--- src/rtl/regfl_pkg.sv ---
// rtl/regfl_pkg.sv - shared opcodes, state encoding and default sizes for the 4x8 register file controller
package regfl_pkg;

  localparam int W_DEF = 8;
  localparam int A_DEF = 2;

  typedef enum logic [1:0] {
    OP_NOP   = 2'b00,
    OP_WRITE = 2'b01,
    OP_READ  = 2'b10,
    OP_DUMP  = 2'b11
  } op_e;

  typedef enum logic [1:0] {
    ST_IDLE = 2'b00,
    ST_WR   = 2'b01,
    ST_RD   = 2'b10,
    ST_RSP  = 2'b11
  } state_e;

endpackage

--- src/rtl/addr_cnt.sv ---
// rtl/addr_cnt.sv - loadable A-bit up-counter driving the register file read address
module addr_cnt
  import regfl_pkg::*;
#(
  parameter int A = A_DEF
) (
  input  logic         clk,
  input  logic         clr,
  input  logic         load,
  input  logic [A-1:0] load_val,
  input  logic         inc,
  output logic [A-1:0] cnt
);

  // clear beats load beats increment
  always_ff @(posedge clk) begin
    if (clr) begin
      cnt <= '0;
    end else if (load) begin
      cnt <= load_val;
    end else if (inc) begin
      cnt <= cnt + 1'b1;
    end
  end

endmodule

--- src/rtl/regfl_ctrl_4x8.sv ---
// rtl/regfl_ctrl_4x8.sv - command-driven write/read/dump initiator for the 4x8 register file
module regfl_ctrl_4x8
  import regfl_pkg::*;
#(
  parameter int W = W_DEF,
  parameter int A = A_DEF
) (
  input  logic         clk,
  input  logic         rst,
  input  logic         cmd_valid,
  output logic         cmd_ready,
  input  logic [1:0]   cmd_op,
  input  logic [A-1:0] cmd_addr,
  input  logic [W-1:0] cmd_data,
  output logic         wr_e,
  output logic [A-1:0] wr_addr,
  output logic [W-1:0] wr_data,
  output logic [A-1:0] rd_addr,
  input  logic [W-1:0] rd_data,
  output logic         rsp_valid,
  input  logic         rsp_ready,
  output logic [W-1:0] rsp_data,
  output logic [A-1:0] rsp_addr,
  output logic         rsp_last,
  output logic         busy
);

  state_e state, next_state;
  logic   dump;
  logic   cmd_fire;
  logic   rsp_fire;
  op_e    op;

  assign op        = op_e'(cmd_op);
  assign cmd_ready = (state == ST_IDLE) && !rst;
  assign busy      = (state != ST_IDLE) && !rst;
  assign cmd_fire  = cmd_valid && cmd_ready;
  assign rsp_fire  = (state == ST_RSP) && rsp_ready;

  always_ff @(posedge clk) begin
    if (rst) begin
      state <= ST_IDLE;
    end else begin
      state <= next_state;
    end
  end

  always_comb begin
    next_state = state;
    case (state)
      ST_IDLE: begin
        if (cmd_fire) begin
          case (op)
            OP_WRITE: next_state = ST_WR;
            OP_READ:  next_state = ST_RD;
            OP_DUMP:  next_state = ST_RD;
            default:  next_state = ST_IDLE;
          endcase
        end
      end
      ST_WR:   next_state = ST_IDLE;
      ST_RD:   next_state = ST_RSP;
      ST_RSP: begin
        if (rsp_ready) begin
          next_state = rsp_last ? ST_IDLE : ST_RD;
        end
      end
      default: next_state = ST_IDLE;
    endcase
  end

  // a dump starts from address 0; the counter only advances on a non-final response
  addr_cnt #(.A(A)) u_addr_cnt (
    .clk      (clk),
    .clr      (rst),
    .load     (cmd_fire && (op == OP_READ || op == OP_DUMP)),
    .load_val ((op == OP_DUMP) ? '0 : cmd_addr),
    .inc      (rsp_fire && !rsp_last),
    .cnt      (rd_addr)
  );

  always_ff @(posedge clk) begin
    if (rst) begin
      wr_e      <= 1'b0;
      wr_addr   <= '0;
      wr_data   <= '0;
      rsp_valid <= 1'b0;
      rsp_data  <= '0;
      rsp_addr  <= '0;
      rsp_last  <= 1'b0;
      dump      <= 1'b0;
    end else begin
      wr_e <= cmd_fire && (op == OP_WRITE);
      if (cmd_fire && op == OP_WRITE) begin
        wr_addr <= cmd_addr;
        wr_data <= cmd_data;
      end
      if (cmd_fire && op == OP_READ) begin
        dump <= 1'b0;
      end else if (cmd_fire && op == OP_DUMP) begin
        dump <= 1'b1;
      end
      if (state == ST_RD) begin
        rsp_valid <= 1'b1;
        rsp_data  <= rd_data;
        rsp_addr  <= rd_addr;
        rsp_last  <= !dump || (&rd_addr);
      end else if (rsp_fire) begin
        rsp_valid <= 1'b0;
      end
    end
  end

endmodule

--- config.mk ---
export PLATFORM = ihp-sg13g2
export DESIGN_NAME = regfl_ctrl_4x8
export DESIGN_NICKNAME = d
export VERILOG_FILES = /design/src/rtl/regfl_pkg.sv /design/src/rtl/addr_cnt.sv /design/src/rtl/regfl_ctrl_4x8.sv
export SDC_FILE = /design/constraint.sdc
export NUM_CORES = 1
export LEC_CHECK = 0
export ABC_AREA = 1
export BUFFER_PORTS_ARGS = -buffer_cell sg13g2_buf_2
export CAP_MARGIN = 0
export CORE_ASPECT_RATIO = 1.5
export CORE_MARGIN = 25
export CORE_UTILIZATION = 40
export DETAILED_ROUTE_END_ITERATION = 10
export PLACE_DENSITY = 0.73
export SYNTH_ARGS = -nofsm -noshare
export SYNTH_HDL_FRONTEND = slang
export SYNTH_HIERARCHICAL = 1
export SYNTH_SLANG_ARGS = --single-unit
--- constraint.sdc ---
create_clock -name clk -period 1.2 [get_ports clk]
set_input_delay 0.12 -clock clk [delete_from_list [all_inputs] [get_ports clk]]
set_output_delay 0.12 -clock clk [all_outputs]
set_load 0.02 [all_outputs]
--- ihp-sg13g2_excerpts/config.mk ---
# Some lines of ihp-sg13g2/config.mk
# A value set with ?= is a default, which the design's own settings replace.
export DONT_USE_CELLS += \
sg13g2_lgcp_1 \
sg13g2_sighold \
sg13g2_slgcp_1 \
sg13g2_dfrbp_2
export IO_PLACER_V ?= Metal2
export IO_PLACER_H ?= Metal3
export CORE_MARGIN ?= 17.5
export PLACE_DENSITY ?= 0.65
export MIN_ROUTING_LAYER    ?= Metal2
export MAX_ROUTING_LAYER    ?= Metal5
--- ihp-sg13g2_excerpts/tech.lef ---
# Some lines of ihp-sg13g2/lef/sg13g2_tech.lef
LAYER Metal1
  TYPE ROUTING ;
  DIRECTION HORIZONTAL ;
  PITCH 0.42 ;
  WIDTH 0.16 ;
END Metal1
LAYER Metal2
  TYPE ROUTING ;
  DIRECTION VERTICAL ;
  PITCH 0.48 ;
  WIDTH 0.20 ;
END Metal2
LAYER Metal3
  TYPE ROUTING ;
  DIRECTION HORIZONTAL ;
  PITCH 0.42 ;
  WIDTH 0.20 ;
END Metal3
LAYER Metal4
  TYPE ROUTING ;
  DIRECTION VERTICAL ;
  PITCH 0.48 ;
  WIDTH 0.20 ;
END Metal4
LAYER Metal5
  TYPE ROUTING ;
  DIRECTION HORIZONTAL ;
  PITCH 0.42 ;
  WIDTH 0.20 ;
END Metal5
# Some lines of ihp-sg13g2/lef/sg13g2_stdcell.lef
SITE CoreSite
  CLASS CORE ;
  SIZE 0.48 BY 3.78 ;
END CoreSite
--- ihp-sg13g2_excerpts/setRC.tcl ---
# Some lines of ihp-sg13g2/setRC.tcl
# Resistance in kohm and capacitance in pF, per um of wire. Final timing uses extracted values instead.
set_layer_rc -layer Metal2 -resistance 2.53519E-03 -capacitance 1.69121E-04
set_layer_rc -layer Metal3 -resistance 1.54329E-03 -capacitance 1.82832E-04
set_layer_rc -layer Metal4 -resistance 6.31424E-04 -capacitance 1.66454E-04
set_layer_rc -layer Metal5 -resistance 6.84051E-04 -capacitance 8.57431E-05
set_wire_rc -signal -resistance 2.07259E-03 -capacitance 1.73072E-04
set_wire_rc -clock -resistance 2.48603E-03 -capacitance 1.44812E-04
--- ihp-sg13g2_excerpts/cells.lib ---
/* Parts of the Liberty data used for synthesis and timing (excerpt, values as in the source).
   Cells: for some kinds of gate, the type with the most instances after synthesis of run 1. Some
   cells of the worst setup path after layout of run 1 are included. Delay tables are given for some
   arcs of that path, cut to the rows and columns near its slews and loads. Everything else is left
   out. */
/* ihp-sg13g2/lib/sg13g2_stdcell_typ_1p20V_25C.lib */
library (sg13g2_stdcell_typ_1p20V_25C) {
  delay_model : table_lookup;
  capacitive_load_unit (1,pf);
  leakage_power_unit : "1pW";
  time_unit : "1ns";
  voltage_unit : "1V";
  input_threshold_pct_fall : 50;
  input_threshold_pct_rise : 50;
  nom_temperature : 25;
  nom_voltage : 1.2;
  output_threshold_pct_fall : 50;
  output_threshold_pct_rise : 50;
  slew_lower_threshold_pct_fall : 20;
  slew_lower_threshold_pct_rise : 20;
  slew_upper_threshold_pct_fall : 80;
  slew_upper_threshold_pct_rise : 80;
  operating_conditions (sg13g2_stdcell_typ_1p20V_25C) {
    process : 1;
    temperature : 25;
    voltage : 1.2;
  }
  lu_table_template (TIMING_DELAY_7x7ds1) {
    variable_1 : input_net_transition;
    variable_2 : total_output_net_capacitance;
  }
  cell (sg13g2_buf_1) {
    area : 7.2576;
    pin (X) {
      direction : "output";
      function : "A";
      timing () {
        related_pin : "A";
        timing_sense : positive_unate;
        timing_type : combinational;
        cell_rise (TIMING_DELAY_7x7ds1) {
          index_1 ("0.0186, 0.0966");
          index_2 ("0.001, 0.0234");
          values ( \
            "0.0497009, 0.115315", \
            "0.0829743, 0.149228" \
          );
        }
      }
    }
    pin (A) {
      direction : "input";
      capacitance : 0.00226339;
    }
  }
  cell (sg13g2_buf_2) {
    area : 9.072;
    pin (X) {
      direction : "output";
      function : "A";
      timing () {
        related_pin : "A";
        timing_sense : positive_unate;
        timing_type : combinational;
        cell_rise (TIMING_DELAY_7x7ds1) {
          index_1 ("0.0966, 0.174, 0.3294");
          index_2 ("0.001, 0.0468");
          values ( \
            "0.0935084, 0.164723", \
            "0.117733, 0.190429", \
            "0.152792, 0.229717" \
          );
        }
      }
    }
    pin (A) {
      direction : "input";
      capacitance : 0.00261926;
    }
  }
  cell (sg13g2_dfrbpq_1) {
    area : 48.9888;
    cell_leakage_power : 510.516;
    pin (Q) {
      direction : "output";
      function : "IQ";
      timing () {
        related_pin : "CLK";
        timing_sense : non_unate;
        timing_type : rising_edge;
        cell_fall (TIMING_DELAY_7x7ds1) {
          index_1 ("0.0186, 0.0966");
          index_2 ("0.0234, 0.039");
          values ( \
            "0.209118, 0.243731", \
            "0.246853, 0.281603" \
          );
        }
      }
    }
    pin (CLK) {
      direction : "input";
      capacitance : 0.00276968;
    }
    pin (D) {
      direction : "input";
      capacitance : 0.00141962;
    }
    pin (RESET_B) {
      direction : "input";
      capacitance : 0.00508666;
    }
    ff (IQ,IQN) {
      clear : "RESET_B'";
      clocked_on : "CLK";
      next_state : "D";
    }
  }
  cell (sg13g2_inv_1) {
    area : 5.4432;
    cell_leakage_power : 63.0032;
    pin (Y) {
      direction : "output";
      function : "!(A)";
    }
    pin (A) {
      direction : "input";
      capacitance : 0.00286745;
    }
  }
  cell (sg13g2_nand2_1) {
    area : 7.2576;
    cell_leakage_power : 81.2456;
    pin (Y) {
      direction : "output";
      function : "!(A*B)";
    }
    pin (A) {
      direction : "input";
      capacitance : 0.00288593;
    }
    pin (B) {
      direction : "input";
      capacitance : 0.00297812;
    }
  }
  cell (sg13g2_nor3_2) {
    area : 16.3296;
    pin (Y) {
      direction : "output";
      function : "!(A+B+C)";
      timing () {
        related_pin : "B";
        timing_sense : negative_unate;
        timing_type : combinational;
        cell_rise (TIMING_DELAY_7x7ds1) {
          index_1 ("0.0186, 0.0966, 0.174");
          index_2 ("0.001, 0.0468, 0.078");
          values ( \
            "0.0646975, 0.269395, 0.406645", \
            "0.0892436, 0.298488, 0.43628", \
            "0.103805, 0.324675, 0.46273" \
          );
        }
      }
    }
    pin (A) {
      direction : "input";
      capacitance : 0.00575969;
    }
    pin (B) {
      direction : "input";
      capacitance : 0.0057518;
    }
    pin (C) {
      direction : "input";
      capacitance : 0.00557185;
    }
  }
}
# == The excerpt's cells in the synthesized netlist of run 1 ==
# synth_cells_by_type
cell_type,n,area_um2
inv_1,31,168.7
dfrbpq_1,28,1371.7
nand2_1,18,130.6
buf_1,5,36.3
buf_2,2,18.1
nor3_2,1,16.3
types not in the excerpt (15),92,918.1
total,177,2659.9

# == Slew, load and delay along the final worst setup path of run 1 ==
# Extracted parasitics: loads include the wires, and delays are computed at the effective capacitance, not at the whole load.
# layout_path_start
path_kind,register to output
launch_clock_arrival_ns,0.1912
# layout_path_arcs
cell_type,pins,edges,input_wire_delay_ns,in_slew_ns,fanout,load_pF,arc_delay_ns,t_out_ns
dfrbpq_1,CLK -> Q,rise -> fall,0.0000,0.0468,6,0.0287,0.2341,0.4253
nor3_2,B -> Y,fall -> rise,0.0007,0.0936,3,0.0117,0.1373,0.5632
buf_2,A -> X,rise -> rise,0.0001,0.1108,7,0.0298,0.1426,0.7059
buf_1,A -> X,rise -> rise,0.0003,0.0716,6,0.0224,0.1353,0.8415
buf_2,A -> X,rise -> rise,0.0001,0.0987,1,0.0245,0.1305,0.9721
# layout_path_end
t_arrival_ns,0.9726
t_required_ns,1.0800
setup_slack_ns,0.1074

==> qor.yml, run 1 <==
global_routing:
  grt_max_degree: 9
  grt.total_usage_pct: 4.393
  antenna_found_initial: 0
  grt_pass1_vias: 1285
  grt_use_metal3_pct: 7.120
  use_metal2_pct: 10.94
  grt_pass1_wl_um: 8337
  grt.busiest_layer: "Metal2"
  overflow: 0
  gr-usage-metal4_pct: 0
routing:
  drc: 0
  ant_nets: 0
  vias: 1251
  drt_pass1_iterations: 4
  avgRoutedWirePerCell_um: 20.71
  via_per_inst: 4.757
  first_iter_violations: 59
  routed_wl_um: 5447
timing:
  rsz0062_at_grt: "false"
  fin_crit_sh_pct: 91.05
  finClkSkew_ps: 2.748
  period_needed_ps: 1093
  tns_ps: 0
  drv_fanout: 0
  slew_headroom_pct: 87.39
  report.final.hold_viol_count: 0
  maxSlewViolCount: 0
  whs_ps: 87.92
  worst_pin_slew_ps: 316.1
  fmax_mhz: 915.3
  finalSetupViolCount: 0
synthesis:
  synth_ff_type: "dfrbpq_1"
  netlist.area_leader.share_pct: 51.57
  ys_top_cells_by_count: "inv_1 (31), dfrbpq_1 (28), nand2_1 (18)"
  syn_area_per_cell_sq_um: 15.03
  yosys_register_bits: 28
  syn-instance-count: 177
  synthTopCellsByArea: "dfrbpq_1 (52%), inv_1 (6.3%), a21oi_1 (5.8%)"
  yosysTopAreaCell: "dfrbpq_1"
  syn_area_sq_um: 2660
  yosysUniqueCellTypes: 21
  yosys_warnings: 4
  synth_seq_area_share_pct: 51.57
  yosysMostFrequentCell: "inv_1"
die:
  num_io_pins: 51
  start_util_pct: 41.16
  tap-cell-count: 0
  rows: 26
  dieHeight_um: 149.9
  die_x_um: 116.6
  fp.coreArea_sq_um: 6463
  die_area_sq_um: 17470
job:
  cap_violations: 0
placed_design:
  place_congestion: 0.5118
  dp.final_hpwl_um: 4597
  port_buffers: 50
final_layout:
  n_antenna_cell: 0
  nFillCells: 387
  syn_to_final_growth_pct: 28.85
  fin_util_pct: 53.03
  drive_above_1_share_pct: 30.42
  multi_input_area_sq_um: 999.7
  final_nets: 289
  regArea_sq_um: 1372
min_path:
  hp-class: "in -> reg"
  whs_endpoint: "rsp_data[4]"
  hold_start: "rd_data[4]"
  whs_path_depth: 3
power_and_ir_drop:
  p_leak_nw: 204.6
  ir_drop_v: 0.006151
  powerDensity_nw_per_um2: 559.0
  power_mw: 1.916
worst_setup_path:
  reg2regPathDepth: 5
  crit_arrival_ps: 970
  setup.worst_path.class: "reg -> out"
  rr_endpoint: "rsp_data[5]"
  cpMostUsedCell: "buf_2"
  cp_slowest_cell: "dfrbpq_1"
  slowest_delay_ps: 230
  crit_chain: "nor3_2, buf_2, buf_1, buf_2"
  start_kind: "flip-flop"
  rrSetupSlack_ps: 180
  worst_setup_path_end_kind: "primary output"
  cp_data_required_time_ps: 1080
  critPathTopFamily: "buffers and inverters"
  cp_num_buf_inv: 3
  timing.rr.start: "state[1]"
  worstPathMaxFanout: 7
clock_tree:
  cts_inserted_buffers: 5
  cts_sinks: 28
  cts_tree: "done"
  path_clk_slew_ps: 50
  clk_latency_ps: 190
  cts_buffer_depth: 2
  ctsHtreeMaxLevel: 2
  root_buffer: "buf_4"
  cts_setup_buffers: 0
outcome:
  status: "finished, final reports clean"
[state kept, by name, indices dropped and copies added (netlist names)]
register        cells
rsp_addr            2
wr_e                1
wr_data             8
dump                1
u_addr_cnt/cnt      2
wr_addr             2
rsp_data            8
rsp_valid           1
state               2
rsp_last            1
[metal layers]
| layer | up-vias | share of wire (%) | routed length [um] |
|---|---|---|---|
| Metal1 | 719 | - | - |
| Metal2 | 526 | 52 | 2845 |
| Metal3 | 6 | 47 | 2571 |
| Metal4 | 0 | 0.55 | 30 |
| Metal5 | - | 0 | 0 |
[placed cells by master (no fill, tap or decap)]
cell	synthesis	layout
nand2_1	18	18
nand2b_2	9	9
buf_2	2	51
nand3_1	4	4
o21ai_1	13	13
nand2b_1	4	4
a21oi_2	1	1
nor2_2	4	4
a21oi_1	17	17
buf_8	0	2
nor2_1	6	6
inv_1	31	31
tiehi	2	28
buf_1	5	11
nor2b_1	11	11
nand4_1	11	11
dfrbpq_1	28	28
nor3_2	1	1
buf_4	2	5
nand2_2	4	4
inv_2	3	3
nand3b_1	1	1
[metrics by stage]
step / setup slack [ps] / instances / area [sq um]
2_1_floorplan: 313.4 / 203 / 2849
3_3_place_gp: 194.6 / 258 / 3353
3_5_place_dp: 200.9 / 258 / 3353
4_1_cts: 60.63 / 263 / 3426
5_1_grt: 39.41 / 263 / 3427
6_report: 107.4 / 263 / 3427
[cell families after synthesis]
family / count (synthesis) / share of synthesized area (%)
compound gates: 31 / 10.78
buf+inv: 43 / 10.30
flops: 28 / 51.57
other cells: 2 / 0.5457
simple gates: 73 / 26.81
[repair_timing]
item,CTS,global route
setup endpoints to repair,0,1
gates resized for setup,0,1
hold buffers,0,0
[layout make-up]
type / count / share of cell area [%]
tie: 28 / 5.929
sequential: 28 / 40.02
timing repair buffer: 64 / 17.20
inverter: 34 / 5.558
clock buffer: 5 / 2.118
multi-input combinational: 104 / 29.17
[worst reg2reg max path, stage delays in order (launching register included)]
cell	delay, ps
dfrbpq_1	240
inv_1	70
nor2_1	260
buf_8	170
o21ai_1	70
a21oi_1	90
[how the worst max path moves through the flow]
stage / end / depth (start not counted) / from
2_1_floorplan: u_addr_cnt/cnt[1] / 7 / state[1]
5_1_grt: cmd_ready / 4 / state[0]
3_5_place_dp: wr_data[0] / 6 / state[0]
3_3_place_gp: wr_data[3] / 6 / state[0]
4_1_cts: cmd_ready / 4 / state[1]
6_report: cmd_ready / 4 / state[0]
[power breakdown]
part / total, mW / switching, mW / internal [mW]
combinational: 0.234 / 0.131 / 0.103
clock: 0.342 / 0.188 / 0.154
sequential: 1.34 / 0.0202 / 1.32
total: 1.92 / 0.339 / 1.58
Power figures use the tool's default switching activity.
==> run 2, diff against run 1 <==
--- a/config.mk
+++ b/config.mk
@@ -12,6 +12,7 @@
 export CORE_MARGIN = 25
 export CORE_UTILIZATION = 40
 export DETAILED_ROUTE_END_ITERATION = 10
+export MAX_ROUTING_LAYER = Metal4
 export PLACE_DENSITY = 0.73
 export SYNTH_ARGS = -nofsm -noshare
 export SYNTH_HDL_FRONTEND = slang
==> qor.yml, run 2 (synthesized netlist as in run 1, its figures left out) <==
routing:
  via_per_inst: 4.783
  avgRoutedWirePerCell_um: 20.69
  drc: 0
  first_iter_violations: 72
  routed_wl_um: 5442
  vias: 1258
  ant_nets: 0
  drt_pass1_iterations: 4
die:
  start_util_pct: 41.16
  die_x_um: 116.6
  die_area_sq_um: 17470
  tap-cell-count: 0
  num_io_pins: 51
  rows: 26
  fp.coreArea_sq_um: 6463
  dieHeight_um: 149.9
clock_tree:
  cts_hold_buf: 0
  cts_sinks: 28
  cts_setup_buffers: 0
  cts_inserted_buffers: 5
  cts_resized: 0
  clk_latency_ps: 200
  path_clk_slew_ps: 50
  root_buffer: "buf_4"
  cts_tree: "done"
  ctsHtreeMaxLevel: 2
  cts_buffer_depth: 2
global_routing:
  grt_use_metal3_pct: 7.120
  antenna_found_initial: 0
  grt_pass1_vias: 1293
  grt.total_usage_pct: 6.146
  gr-usage-metal4_pct: 0
  grt_pass1_wl_um: 8352
  grt_max_degree: 9
  overflow: 0
  grt.busiest_layer: "Metal2"
  use_metal2_pct: 10.97
placed_design:
  port_buffers: 50
  place_congestion: 0.6326
  dp.final_hpwl_um: 4597
worst_setup_path:
  cp_data_required_time_ps: 1080
  setup.worst_path.class: "reg -> out"
  rrSetupSlack_ps: 190
  reg2regPathDepth: 5
  worstPathMaxFanout: 7
  start_kind: "flip-flop"
  crit_arrival_ps: 980
  worst_setup_path_end_kind: "primary output"
timing:
  fin_crit_sh_pct: 91.40
  report.final.hold_viol_count: 0
  worst_pin_slew_ps: 314.4
  maxSlewViolCount: 0
  fmax_mhz: 911.7
  finClkSkew_ps: 2.508
  slew_headroom_pct: 87.46
  tns_ps: 0
  rsz0062_at_grt: "false"
  period_needed_ps: 1097
  drv_fanout: 0
  finalSetupViolCount: 0
  whs_ps: 86.00
power_and_ir_drop:
  ir_drop_v: 0.006258
  powerDensity_nw_per_um2: 559.6
  p_leak_nw: 204.6
final_layout:
  drive_above_1_share_pct: 30.42
  layout_common_cells: "buf_2 (51), inv_1 (31), dfrbpq_1 (28), tiehi (28), nand2_1 (18)"
  regArea_sq_um: 1372
  reg.largest.list: "rsp_data x8, wr_data x8"
  syn_to_final_growth_pct: 28.85
  mostFrequentLayoutCell: "buf_2"
  final_nets: 289
  fin_util_pct: 53.03
  nFillCells: 387
  n_antenna_cell: 0
  multi_input_area_sq_um: 999.7
job:
  cap_violations: 0
outcome:
  status: "finished, final reports clean"
min_path:
  hp-class: "in -> reg"
  whs_path_depth: 3
## run 2: metrics by stage
| step | power, mW | setup slack (ps) | instances | cell area, sq um |
|---|---|---|---|---|
| finish | 1.918 | 103.2 | 263 | 3427 |
| detailed placement | 1.594 | 200.9 | 258 | 3353 |
| CTS | 1.940 | 60.63 | 263 | 3426 |
| global route | 1.997 | 37.26 | 263 | 3427 |
| global placement | 1.588 | 194.6 | 258 | 3353 |
| floorplan | 1.493 | 313.4 | 203 | 2849 |
## run 2: worst paths after layout
kind | startpoint | end
setup reg to reg | state[1] | rsp_data[5]
hold / removal | rd_data[4] | rsp_data[4]
hold reg to reg | rsp_addr[0] | rsp_addr[0]
setup / recovery | state[0] | cmd_ready
## run 2: per-layer routing
layer | vias up | routed length (um)
Metal1 | 720 | -
Metal2 | 524 | 2847
Metal3 | 14 | 2541
Metal4 | 0 | 54
Metal5 | - | 0
## run 2: area by class of cell
type                            instances  share of cell area (%)
Timing Repair Buffer                   64                   17.20
Multi-Input combinational cell        104                   29.17
Tie cell                               28                   5.929
Clock buffer                            5                   2.118
Sequential cell                        28                   40.02
Inverter                               34                   5.558
## run 2: critical path: stages (launching register included)
cell      delay [ps]
dfrbpq_1         230
nor3_2           140
buf_2            140
buf_1            140
buf_2            130
## run 2: power breakdown
| group | switching, mW | internal (mW) | total (mW) |
|---|---|---|---|
| sequential | 0.0201 | 1.32 | 1.34 |
| combinational | 0.131 | 0.103 | 0.234 |
| clock | 0.190 | 0.154 | 0.344 |
| total | 0.341 | 1.58 | 1.92 |
==> run 3, diff against run 2 <==
--- a/config.mk
+++ b/config.mk
@@ -5,7 +5,6 @@
 export SDC_FILE = /design/constraint.sdc
 export NUM_CORES = 1
 export LEC_CHECK = 0
-export ABC_AREA = 1
 export BUFFER_PORTS_ARGS = -buffer_cell sg13g2_buf_2
 export CAP_MARGIN = 0
 export CORE_ASPECT_RATIO = 1.5
@@ -13,7 +12,7 @@
 export CORE_UTILIZATION = 40
 export DETAILED_ROUTE_END_ITERATION = 10
 export MAX_ROUTING_LAYER = Metal4
-export PLACE_DENSITY = 0.73
+export PLACE_DENSITY_LB_ADDON = 0.3
 export SYNTH_ARGS = -nofsm -noshare
 export SYNTH_HDL_FRONTEND = slang
 export SYNTH_HIERARCHICAL = 1
==> qor.yml, run 3 <==
outcome:
  status: "finished, final reports clean"
synthesis:
  synthTopCellsByArea: "dfrbpq_1 (58%), mux2_1 (7.7%), nand2_1 (7.4%)"
  syn_area_sq_um: 2355
  yosysUniqueCellTypes: 24
  yosysMostFrequentCell: "dfrbpq_1"
  yosys_register_bits: 28
  syn-instance-count: 128
  yosysTopAreaCell: "dfrbpq_1"
  syn_area_per_cell_sq_um: 18.40
  ys_top_cells_by_count: "dfrbpq_1 (28), nand2_1 (24), a21oi_1 (15)"
  synth_ff_type: "dfrbpq_1"
  yosys_warnings: 4
  synth_seq_area_share_pct: 58.24
  netlist.area_leader.share_pct: 58.24
worst_setup_path:
  start_kind: "flip-flop"
  cp_data_required_time_ps: 1270
  rrSetupSlack_ps: 180
  worst_setup_path_end_kind: "flip-flop"
  setup.worst_path.class: "reg -> reg"
  reg2regPathDepth: 5
  crit_arrival_ps: 1100
  worstPathMaxFanout: 7
final_layout:
  final_nets: 236
  n_antenna_cell: 0
  syn_to_final_growth_pct: 29.35
  layout_common_cells: "buf_2 (51), dfrbpq_1 (28), tiehi (28)"
  reg.largest.list: "rsp_data x8, wr_data x8"
  mostFrequentLayoutCell: "buf_2"
  fin_util_pct: 54.23
  drive_above_1_share_pct: 27.62
global_routing:
  grt_pass1_wl_um: 7416
  grt.total_usage_pct: 6.070
  grt_pass1_vias: 1155
  grt_max_degree: 9
  antenna_found_initial: 0
  overflow: 0
clock_tree:
  root_buffer: "buf_4"
  cts_resized: 0
  cts_sinks: 28
  cts_tree: "done"
  cts_setup_buffers: 0
  path_clk_slew_ps: 50
  cts_inserted_buffers: 5
  clk_latency_ps: 190
  cts_buffer_depth: 2
  cts_hold_buf: 0
  ctsHtreeMaxLevel: 2
timing:
  finalSetupViolCount: 0
  slew_headroom_pct: 90.14
  fmax_mhz: 976.7
  rsz0062_at_grt: "false"
  worst_pin_slew_ps: 247.3
  maxSlewViolCount: 0
  whs_ps: 97.82
  tns_ps: 0
  finClkSkew_ps: 3.968
  report.final.hold_viol_count: 0
  fin_crit_sh_pct: 85.33
  drv_fanout: 0
  period_needed_ps: 1024
routing:
  routed_wl_um: 4893
  drt_pass1_iterations: 3
  ant_nets: 0
  avgRoutedWirePerCell_um: 23.30
  via_per_inst: 4.924
  vias: 1034
  wl_metal2_um: 2716
  drc: 0
  first_iter_violations: 51
  dr_wl_metal4_um: 3
  wl_metal3_um: 2172
power_and_ir_drop:
  pwr-share-seq_pct: 72.3
  power.internal_mw: 1.538
  p_leak_nw: 174.7
  share_comb_of_total_power_pct: 9.4
  p_sw_share_pct: 16.10
  clkPwrFrac_pct: 18.3
  powerDensity_nw_per_um2: 601.9
  ir_drop_v: 0.005569
  power.switching_uw: 295.1
die:
  rows: 24
  die_x_um: 112.7
  num_io_pins: 51
  dieHeight_um: 144.0
  tap-cell-count: 0
  start_util_pct: 41.93
  fp.coreArea_sq_um: 5617
  die_area_sq_um: 16220
job:
  cap_violations: 0
placed_design:
  port_buffers: 50
  dp.final_hpwl_um: 4191
  place_congestion: 0.6824
min_path:
  whs_path_depth: 3
  hp-class: "in -> reg"
[run 3: power groups by stage]
stage / Combinational, mW / Sequential (mW) / Clock (mW)
finish: 0.173 / 1.33 / 0.335
detailed placement: 0.173 / 1.34 / 0
global placement: 0.168 / 1.34 / 0
floorplan: 0.0819 / 1.36 / 0
CTS: 0.173 / 1.33 / 0.350
global route: 0.190 / 1.33 / 0.385
[run 3: metrics by stage]
step	setup slack [ps]	area, sq um	cells	power, mW
finish	176.1	3046	210	1.834
global route	77.83	3046	210	1.902
CTS	183.3	3046	210	1.848
detailed placement	202.1	2974	205	1.516
global placement	242.6	2974	205	1.509
floorplan	333.8	2544	154	1.440
[run 3: final cells by class]
class	instances	area, sq um
fill	320	2571
sequential	28	1372
timing repair buffer	57	506.2
multi-input combinational	87	865.5
inverter	5	27.22
tie	28	203.2
clock buffer	5	72.58
[run 3: layer usage]
layer   global-route usage, %  up-vias  share of wire [%]
Metal1                      -      579                  -
Metal2                  11.27      453                 56
Metal3                  6.722        2                 44
Metal4                      0        0              0.061
Metal5                      -        -                  0
[run 3: final timing paths]
kind | endpoint | from
worst max-delay path | u_addr_cnt/cnt[1] | state[0]
worst min-delay path | rsp_data[6] | rd_data[6]
worst max register to register | u_addr_cnt/cnt[1] | state[0]
worst min register to register | rsp_data[0] | rsp_data[0]
[run 3: cells by family after synthesis]
| logic type | Yosys count | synth area share, % |
|---|---|---|
| DFF | 28 | 58.24 |
| muxes | 10 | 7.704 |
| buffers and inverters | 11 | 4.391 |
| other | 2 | 0.6163 |
| AOI/OAI and AO/OA | 22 | 9.091 |
| xor gates and xnor gates | 1 | 0.6163 |
| and+or+nand+nor | 54 | 19.34 |
[run 3: worst max-delay path, cell delays in order (launching register included)]
cell,delay [ps]
dfrbpq_1,240
nand2_1,110
nor3_1,230
a21o_1,180
a21oi_2,60
nor3_2,80
